**src/rtl/i2c_reg_sequencer.sv**
```systemverilog
// rtl/i2c_reg_sequencer.sv - sequences one 8-bit-register I2C transaction into byte-engine commands
// Optional address-NACK retry is built when I2C_RETRY_EN is defined.
module i2c_reg_sequencer #(
  parameter int MAX_RETRY = 3,
  parameter int RETRY_GAP = 64
) (
  input  logic       clk,
  input  logic       rst_n,
  input  logic       req_valid,
  output logic       req_ready,
  input  logic       req_rnw,
  input  logic [6:0] req_dev_addr,
  input  logic [7:0] req_reg_addr,
  input  logic [7:0] req_wdata,
  output logic       done_valid,
  output logic [7:0] done_rdata,
  output logic       done_err,
  output logic       busy,
  output logic       cmd_valid,
  input  logic       cmd_ready,
  output logic [2:0] cmd_op,
  output logic [7:0] cmd_wdata,
  input  logic       rsp_valid,
  input  logic [7:0] rsp_rdata,
  input  logic       rsp_nack
);

  localparam logic [2:0] OP_START     = 3'd0;
  localparam logic [2:0] OP_RESTART   = 3'd1;
  localparam logic [2:0] OP_WRITE     = 3'd2;
  localparam logic [2:0] OP_READ_NACK = 3'd4;
  localparam logic [2:0] OP_STOP      = 3'd5;

  if (RETRY_GAP < 1 || MAX_RETRY < 0) begin : g_cfg_check
    $error("i2c_reg_sequencer: RETRY_GAP must be >= 1 and MAX_RETRY >= 0");
  end

  typedef enum logic [2:0] {S_IDLE, S_ISSUE, S_WAIT, S_GAP, S_DONE} state_e;
  typedef enum logic [2:0] {
    ST_START, ST_DEV_W, ST_REG, ST_DATA, ST_RESTART, ST_DEV_R, ST_READ, ST_STOP
  } step_e;

  state_e     state_q, state_d;
  step_e      step_q, step_d, step_after;
  logic       rnw_q, rnw_d;
  logic [6:0] dev_q, dev_d;
  logic [7:0] reg_q, reg_d;
  logic [7:0] wdata_q, wdata_d;
  logic [7:0] rdata_q, rdata_d;
  logic       err_q, err_d;
  logic       step_is_write;

`ifdef I2C_RETRY_EN
  localparam int RC_W  = $clog2(MAX_RETRY + 2);
  localparam int GAP_W = $clog2(RETRY_GAP + 1);
  logic [RC_W-1:0]  retry_cnt_q, retry_cnt_d;
  logic [GAP_W-1:0] gap_cnt_q, gap_cnt_d;
  logic             retry_q, retry_d;
  logic             step_is_dev;
`endif

  always_ff @(posedge clk) begin
    if (!rst_n) begin
      state_q <= S_IDLE;
      step_q  <= ST_START;
      rnw_q   <= 1'b0;
      dev_q   <= 7'd0;
      reg_q   <= 8'd0;
      wdata_q <= 8'd0;
      rdata_q <= 8'd0;
      err_q   <= 1'b0;
`ifdef I2C_RETRY_EN
      retry_cnt_q <= '0;
      gap_cnt_q   <= '0;
      retry_q     <= 1'b0;
`endif
    end else begin
      state_q <= state_d;
      step_q  <= step_d;
      rnw_q   <= rnw_d;
      dev_q   <= dev_d;
      reg_q   <= reg_d;
      wdata_q <= wdata_d;
      rdata_q <= rdata_d;
      err_q   <= err_d;
`ifdef I2C_RETRY_EN
      retry_cnt_q <= retry_cnt_d;
      gap_cnt_q   <= gap_cnt_d;
      retry_q     <= retry_d;
`endif
    end
  end

  // Reads branch off after the register byte into RESTART + device-read + READ_NACK.
  always_comb begin
    step_after = ST_STOP;
    case (step_q)
      ST_START:   step_after = ST_DEV_W;
      ST_DEV_W:   step_after = ST_REG;
      ST_REG:     step_after = rnw_q ? ST_RESTART : ST_DATA;
      ST_RESTART: step_after = ST_DEV_R;
      ST_DEV_R:   step_after = ST_READ;
      default:    step_after = ST_STOP;
    endcase
    step_is_write = (step_q == ST_DEV_W) || (step_q == ST_REG) ||
                    (step_q == ST_DATA)  || (step_q == ST_DEV_R);
`ifdef I2C_RETRY_EN
    step_is_dev = (step_q == ST_DEV_W) || (step_q == ST_DEV_R);
`endif
  end

  always_comb begin
    state_d = state_q;
    step_d  = step_q;
    rnw_d   = rnw_q;
    dev_d   = dev_q;
    reg_d   = reg_q;
    wdata_d = wdata_q;
    rdata_d = rdata_q;
    err_d   = err_q;
`ifdef I2C_RETRY_EN
    retry_cnt_d = retry_cnt_q;
    gap_cnt_d   = gap_cnt_q;
    retry_d     = retry_q;
`endif
    case (state_q)
      S_IDLE: begin
        if (req_valid) begin
          state_d = S_ISSUE;
          step_d  = ST_START;
          rnw_d   = req_rnw;
          dev_d   = req_dev_addr;
          reg_d   = req_reg_addr;
          wdata_d = req_wdata;
          rdata_d = 8'd0;
          err_d   = 1'b0;
`ifdef I2C_RETRY_EN
          retry_cnt_d = '0;
          retry_d     = 1'b0;
`endif
        end
      end
      S_ISSUE: begin
        if (cmd_ready) state_d = S_WAIT;
      end
      S_WAIT: begin
        if (rsp_valid) begin
          if (step_q == ST_STOP) begin
`ifdef I2C_RETRY_EN
            if (retry_q) begin
              state_d   = S_GAP;
              gap_cnt_d = GAP_W'(RETRY_GAP - 1);
            end else begin
              state_d = S_DONE;
            end
`else
            state_d = S_DONE;
`endif
          end else begin
            state_d = S_ISSUE;
            if (step_is_write && rsp_nack) begin
              step_d = ST_STOP;
`ifdef I2C_RETRY_EN
              if (step_is_dev && (retry_cnt_q < RC_W'(MAX_RETRY))) begin
                retry_d     = 1'b1;
                retry_cnt_d = retry_cnt_q + 1'b1;
              end else begin
                err_d = 1'b1;
              end
`else
              err_d = 1'b1;
`endif
            end else begin
              step_d = step_after;
              if (step_q == ST_READ) rdata_d = rsp_rdata;
            end
          end
        end
      end
`ifdef I2C_RETRY_EN
      S_GAP: begin
        if (gap_cnt_q == '0) begin
          state_d = S_ISSUE;
          step_d  = ST_START;
          retry_d = 1'b0;
        end else begin
          gap_cnt_d = gap_cnt_q - 1'b1;
        end
      end
`endif
      S_DONE:  state_d = S_IDLE;
      default: state_d = S_IDLE;
    endcase
  end

  always_comb begin
    req_ready  = (state_q == S_IDLE);
    busy       = (state_q != S_IDLE);
    cmd_valid  = (state_q == S_ISSUE);
    done_valid = (state_q == S_DONE);
    done_err   = done_valid && err_q;
    done_rdata = (done_valid && !err_q) ? rdata_q : 8'd0;
    cmd_op     = OP_START;
    cmd_wdata  = 8'd0;
    if (cmd_valid) begin
      case (step_q)
        ST_START:   cmd_op = OP_START;
        ST_DEV_W:   begin cmd_op = OP_WRITE; cmd_wdata = {dev_q, 1'b0}; end
        ST_REG:     begin cmd_op = OP_WRITE; cmd_wdata = reg_q;         end
        ST_DATA:    begin cmd_op = OP_WRITE; cmd_wdata = wdata_q;       end
        ST_RESTART: cmd_op = OP_RESTART;
        ST_DEV_R:   begin cmd_op = OP_WRITE; cmd_wdata = {dev_q, 1'b1}; end
        ST_READ:    cmd_op = OP_READ_NACK;
        default:    cmd_op = OP_STOP;
      endcase
    end
  end

endmodule

```
**config.mk**
```make
export PLATFORM = ihp-sg13g2
export DESIGN_NAME = i2c_reg_sequencer
export DESIGN_NICKNAME = d
export VERILOG_FILES = /design/src/rtl/i2c_reg_sequencer.sv
export SDC_FILE = /design/constraint.sdc
export NUM_CORES = 1
export LEC_CHECK = 0
export ABC_AREA = 1
export BUFFER_PORTS_ARGS = -buffer_cell sg13g2_buf_2
export CORE_UTILIZATION = 53
export CTS_BUF_LIST = sg13g2_buf_16
export CTS_CLUSTER_SIZE = 8
export DETAILED_ROUTE_END_ITERATION = 7
export PLACE_DENSITY_LB_ADDON = 0.1
export RECOVER_POWER = 100
export SYNTH_ARGS = -nofsm -noshare
export SYNTH_HDL_FRONTEND = slang
export SYNTH_SLANG_ARGS = --single-unit
```
**constraint.sdc**
```tcl
create_clock -name clk -period 1 [get_ports clk]
set_input_delay 0.05 -clock clk [delete_from_list [all_inputs] [get_ports clk]]
set_output_delay 0.05 -clock clk [all_outputs]
set_load 0.005 [all_outputs]
```
==> results.json, run 1 <==
{
  "fp.coreArea_um2": 7030,
  "areaGrowthSynthToFinish_pct": 47.2,
  "drt-pass1-iter-count": 4,
  "fillers": 304,
  "drc": 0,
  "power_density_nw_per_um2": 864,
  "internal_power_w": 0.00394,
  "dpl.hpwl_mm": 6.21,
  "p_total_w": 0.00486,
  "antenna_found_initial": 0,
  "dieArea_um2": 14400,
  "seqPwrFrac_pct": 48.7,
  "vias": 2170,
  "gr-usage-all-layers_pct": 8.10,
  "violations": "negative setup slack",
  "die_y_um": 120,
  "grt_pass1_vias": 2093,
  "ios": 62,
  "cap_violations": 0,
  "reg2reg_depth": 8,
  "power.switching_w": 0.000915,
  "fin_worst_skew_ps": 1.80,
  "clk_pin_slew_ps": 20,
  "netlist_area_um2": 3820,
  "antenna_cells": 0,
  "detail-route-antenna-nets": 0,
  "dp_slack_ps": -10.2,
  "ys_seq_area_share_pct": 50.0,
  "worst_slack_ps": -24.0,
  "critPathLaunchType": "flop",
  "avgViaCountPerCell": 5.18,
  "synth.avg_cell_area_um2": 13.9,
  "clockBufferDepth": 2,
  "cts_root_buffer": "buf_16",
  "min_period_ps": 1020,
  "relSlewSlack_pct": 93.5,
  "synth_cell_types": 21,
  "fin_nets": 458,
  "initial_utilization_pct": 54.4,
  "hp-class": "input pin to flop",
  "design_area_um2": 5620,
  "drv_fanout": 0,
  "taps": 0,
  "mostFrequentLayoutCells": "buf_2, inv_1, tiehi",
  "peakVddDrop_uv": 10100,
  "hold_start": "req_dev_addr[5]",
  "rows": 22,
  "criticalPathCategory": "flop to flop",
  "switching_share_pct": 18.8,
  "cts_max_level": 3,
  "startpoint": "state_q[0]",
  "comb_power_share_pct": 14.1,
  "wire_per_inst_um": 20.4,
  "outcome": "finished, violations left",
  "r2r_start": "state_q[0]",
  "cp-end-kind": "flop",
  "numCtsBuffers": 9,
  "cts_sinks": 39,
  "cp.arrival_ps": 1050,
  "finalMaxSlewViolations": 0,
  "place.gp.congestion": 0.504,
  "worstMarginPinSlew_ps": 163,
  "finalCritPeriodShare_pct": 102,
  "portBuffers": 61,
  "dieWidth_um": 120,
  "overflow": 0,
  "ys_ff_latch": 39,
  "dpl_cell_area_um2": 4810,
  "synth_cells": 275,
  "rrSetupSlack_ps": -20,
  "layout_commonest_cell": "buf_2",
  "layout-drive-gt1-share_pct": 34.8,
  "wirelength_mm": 8.55,
  "final_hold_viol_count": 0,
  "grt_start_max_net_pins": 9,
  "clkPwrFrac_pct": 37.2,
  "clock.fmax_mhz": 977,
  "tritoncts": "built",
  "leakagePower_nw": 132,
  "finalSetupViolCount": 1,
  "cp.required_ps": 1030,
  "worstHoldPathCells": 3,
  "crit_fanout": 8,
  "grt_setup_unrepaired": "yes",
  "grt_pass1_wl_mm": 12.9,
  "clkLatencyLatePin_ps": 160,
  "yosys_warnings": 1,
  "drtIter0Drc": 90
}
-- synth_stat cells --
master / instances / area share (%)
nand2_1: 49 / 9.3
nor3_1: 5 / 1.2
and2_1: 1 / 0.24
inv_4: 1 / 0.28
a22oi_1: 8 / 2.3
buf_1: 5 / 0.95
tiehi: 1 / 0.19
nor2_1: 12 / 2.3
buf_8: 1 / 0.62
o21ai_1: 26 / 6.2
buf_4: 2 / 0.76
inv_2: 1 / 0.19
buf_2: 5 / 1.2
inv_1: 45 / 6.4
dfrbpq_1: 39 / 50
nor2b_1: 9 / 2.1
a21oi_1: 39 / 9.3
nand2_2: 5 / 1.4
nand2b_1: 2 / 0.47
nand3_1: 16 / 3.8
nor2_2: 3 / 0.85
-- through the flow --
stage	hold slack (ps)	instances	setup TNS, ps	util [%]
5_1_grt	86.1	419	-1600	80.1
3_3_place_gp	238	389	0	68.5
2_1_floorplan	162	313	0	-
4_1_cts	68.0	404	-1.92	75.6
6_report	92.5	419	-24.0	80.1
3_5_place_dp	241	389	-10.2	68.5
-- area by class of cell --
class / instances / area, um^2 / share of cell area [%]
Sequential cell: 39 / 1920 / 34.1
Multi-Input combinational cell: 175 / 1640 / 29.1
Timing Repair Buffer: 109 / 1090 / 19.4
Clock buffer: 9 / 408 / 7.26
Tie cell: 39 / 283 / 5.03
Inverter: 47 / 281 / 5.00
Clock inverter: 1 / 5.44 / 0.0968
-- power by group through the flow --
| stage | Combinational, W | Sequential (W) | Clock [W] |
|---|---|---|---|
| 2_1_floorplan | 0.000335 | 0.00236 | 0 |
| 3_3_place_gp | 0.000516 | 0.00237 | 0 |
| 3_5_place_dp | 0.000529 | 0.00237 | 0 |
| 4_1_cts | 0.000553 | 0.00236 | 0.00183 |
| 5_1_grt | 0.000757 | 0.00238 | 0.00190 |
| 6_report | 0.000683 | 0.00237 | 0.00181 |
-- flip-flops by register name, indices dropped and copies added, names as in the netlist --
| signal | cells |
|---|---|
| rdata_q | 8 |
| reg_q | 8 |
| wdata_q | 8 |
| dev_q | 7 |
| state_q | 3 |
| step_q | 3 |
| err_q | 1 |
| rnw_q | 1 |
-- per-layer routing --
| metal | vias to the layer above | GRT usage, % | wire length (um) |
|---|---|---|---|
| Metal3 | 68 | 11.4 | 3260 |
| Metal2 | 933 | 22.3 | 4860 |
| Metal1 | 1169 | - | - |
| Metal5 | - | 0 | 0 |
| Metal4 | 0 | 0 | 437 |
-- path summary, 6_finish.rpt --
check	to
min	dev_q[5]
min reg2reg	reg_q[7]
max	rdata_q[4]
max reg2reg	rdata_q[4]
-- repair_timing --
item / in CTS / in global routing
pin swaps: 4 / 15
hold buffers: 0 / 0
setup buffers: 5 / 15
endpoints found under the setup margin: 26 / 47
resized for setup: 13 / 47
-- worst max-delay path: stages, from the launching register on --
cell and delay, ps:
dfrbpq_2 190, nor2_2 120, buf_2 110, nand2_2 40, nor2_2 110, nand2_2 80, buf_8 100, nand2_2 30
nor2b_1 100
-- cells by family (layout without fill, tap and decap cells) --
logic type | after synthesis | in the layout | share of synthesized area (%)
flops | 39 | 39 | 50.0
simple gates | 102 | 102 | 21.7
compound gates | 73 | 73 | 17.7
other cells | 1 | 39 | 0.190
buf+inv | 60 | 166 | 10.4
Note: power is estimated with default switching activity, not from simulation.
==> inputs of run 2 (changes only) <==
--- a/config.mk
+++ b/config.mk
@@ -13,6 +13,7 @@
 export DETAILED_ROUTE_END_ITERATION = 7
 export PLACE_DENSITY_LB_ADDON = 0.1
 export RECOVER_POWER = 100
+export SKIP_LAST_GASP = 1
 export SYNTH_ARGS = -nofsm -noshare
 export SYNTH_HDL_FRONTEND = slang
 export SYNTH_SLANG_ARGS = --single-unit
==> run 2 against run 1 <==
Compared with the run above:
- the flow still finishes with violations (negative setup slack)
- register-to-register slack improved by 20 ps
- routed wire length about the same
- largest cell class unchanged
- worst hold slack got worse by 10 ps
- combinational power decreased by 0.6%
- via count decreased by 1.2%
- global-route usage decreased by 0.065 points
- sequential power about the same
- die area unchanged
- utilization decreased by 0.34 points
- clock power about the same
==> results.json, run 2 (same netlist as run 1, synthesis figures left out) <==
{
  "wire_per_inst_um": 20.6,
  "metal3_usage_pct": 11.4,
  "grt_setup_unrepaired": "yes",
  "use_metal2_pct": 22.1,
  "cap_violations": 0,
  "fin_nets": 455,
  "finalMaxSlewViolations": 0,
  "layout_commonest_cell": "buf_2",
  "fillers": 313,
  "grt_start_max_net_pins": 9,
  "cts_sinks": 39,
  "multiInputGateArea_um2": 1640,
  "areaGrowthSynthToFinish_pct": 46.6,
  "antenna_found_initial": 0,
  "layout-drive-gt1-share_pct": 34.6,
  "crit_fanout": 5,
  "clockBufferDepth": 2,
  "drv_fanout": 0,
  "p_total_w": 0.00486,
  "ios": 62,
  "grt_pass1_wl_mm": 12.8,
  "portBuffers": 61,
  "dieWidth_um": 120,
  "taps": 0,
  "drt-pass1-iter-count": 5,
  "min_period_ps": 1010,
  "hold_buffers": 0,
  "drtIter0Drc": 124,
  "clk_pin_slew_ps": 20,
  "wl_metal4_um": 203,
  "final.setup.tns_ps": -8.79,
  "critPathLaunchType": "flop",
  "cp.arrival_ps": 1040,
  "violations": "negative setup slack",
  "rows": 22,
  "dpl.hpwl_mm": 6.21,
  "gr-usage-all-layers_pct": 8.04,
  "cts_root_buffer": "buf_16",
  "drc": 0,
  "place.gp.congestion": 0.504,
  "fp.coreArea_um2": 7030,
  "worst_slack_ps": -8.06,
  "antenna_cells": 0,
  "power_density_nw_per_um2": 868,
  "criticalPathCategory": "flop to flop",
  "vias": 2145,
  "numCtsBuffers": 9,
  "clkLatencyLatePin_ps": 160,
  "grt.busiest_layer": "Metal2",
  "seq_area_um2": 1920,
  "outcome": "finished, violations left",
  "overflow": 0,
  "wirelength_mm": 8.55,
  "relSlewSlack_pct": 93.5,
  "cp-end-kind": "flop",
  "gr-usage-metal4_pct": 0,
  "dieArea_um2": 14400,
  "fin_util_pct": 79.7,
  "tritoncts": "built",
  "routedLengthmetal2_mm": 5.13,
  "leakagePower_nw": 133,
  "finalCritPeriodShare_pct": 101,
  "die_y_um": 120,
  "peakVddDrop_uv": 10200,
  "wl_metal3_mm": 3.22,
  "hp-class": "input pin to flop",
  "clock.fmax_mhz": 992,
  "rrSetupSlack_ps": -8,
  "worstMarginPinSlew_ps": 164,
  "final_hold_viol_count": 0,
  "fin_worst_skew_ps": 1.51,
  "grt_pass1_vias": 2079,
  "mostFrequentLayoutCells": "buf_2, inv_1, tiehi",
  "initial_utilization_pct": 54.4,
  "dp_slack_ps": -10.2,
  "finalSetupViolCount": 2,
  "cp.required_ps": 1040,
  "detail-route-antenna-nets": 0,
  "reg.largest.list": "rdata_q (8), reg_q (8), wdata_q (8)",
  "avgViaCountPerCell": 5.16,
  "cts_max_level": 3
}
==> run 2: cell types whose count changed in the layout (fill, tap and decap cells not counted) <==
cell and delta:
a21oi_1 -3, a21oi_2 +3, buf_1 -2, nand2_1 +2, nand2_2 -2, buf_2 -1, inv_1 +1, inv_4 -1
nor2_1 +1, nor2_2 -1
==> run 2: cell type report <==
class | count | area share (%)
Clock buffer | 9 | 7.29
Clock inverter | 1 | 0.0972
Inverter | 47 | 4.92
Multi-Input combinational cell | 175 | 29.3
Sequential cell | 39 | 34.3
Tie cell | 39 | 5.05
Timing Repair Buffer | 106 | 19.0
==> run 2: repair_timing <==
action / 4_1_cts / 5_1_grt
cloned: 0 / 0
setup buffers: 5 / 12
hold endpoints to repair: 0 / 0
setup endpoints to repair: 26 / 47
pin swaps: 4 / 13
resized for setup: 11 / 46
==> run 2: critical path, stage by stage (launching register included) <==
cell,delay (ps)
dfrbpq_2,190
nor2_2,110
nand2_2,80
inv_2,40
nand2_2,90
buf_8,110
buf_8,80
o21ai_1,140
a21oi_2,60
==> run 2: worst paths after layout <==
path	cells after the start	startpoint	end
worst min register to register	2	reg_q[7]	reg_q[7]
worst min-delay path	3	cmd_ready	state_q[1]
worst max register to register	8	state_q[0]	dev_q[6]
worst max-delay path	8	state_q[0]	dev_q[6]
==> run 2: power breakdown <==
group	internal, W	total (W)	switching [W]
sequential	0.00231	0.00237	0.0000554
clock	0.00131	0.00181	0.000507
combinational	0.000321	0.000679	0.000358
total	0.00394	0.00486	0.000921
==> run 2: per-stage QoR <==
| stage | cells | hold slack [ps] | instance area, um^2 |
|---|---|---|---|
| after global routing | 416 | 74.8 | 5600 |
| after floorplan | 313 | 162 | 4100 |
| final | 416 | 82.2 | 5600 |
| after global placement | 389 | 238 | 4810 |
| after CTS | 404 | 68.0 | 5300 |
| after detailed placement | 389 | 241 | 4810 |
==> run 2: per-layer routing <==
layer	vias to the layer above	part of all wire (%)
Metal5	-	0
Metal3	41	38
Metal1	1161	-
Metal2	943	60
Metal4	0	2.4
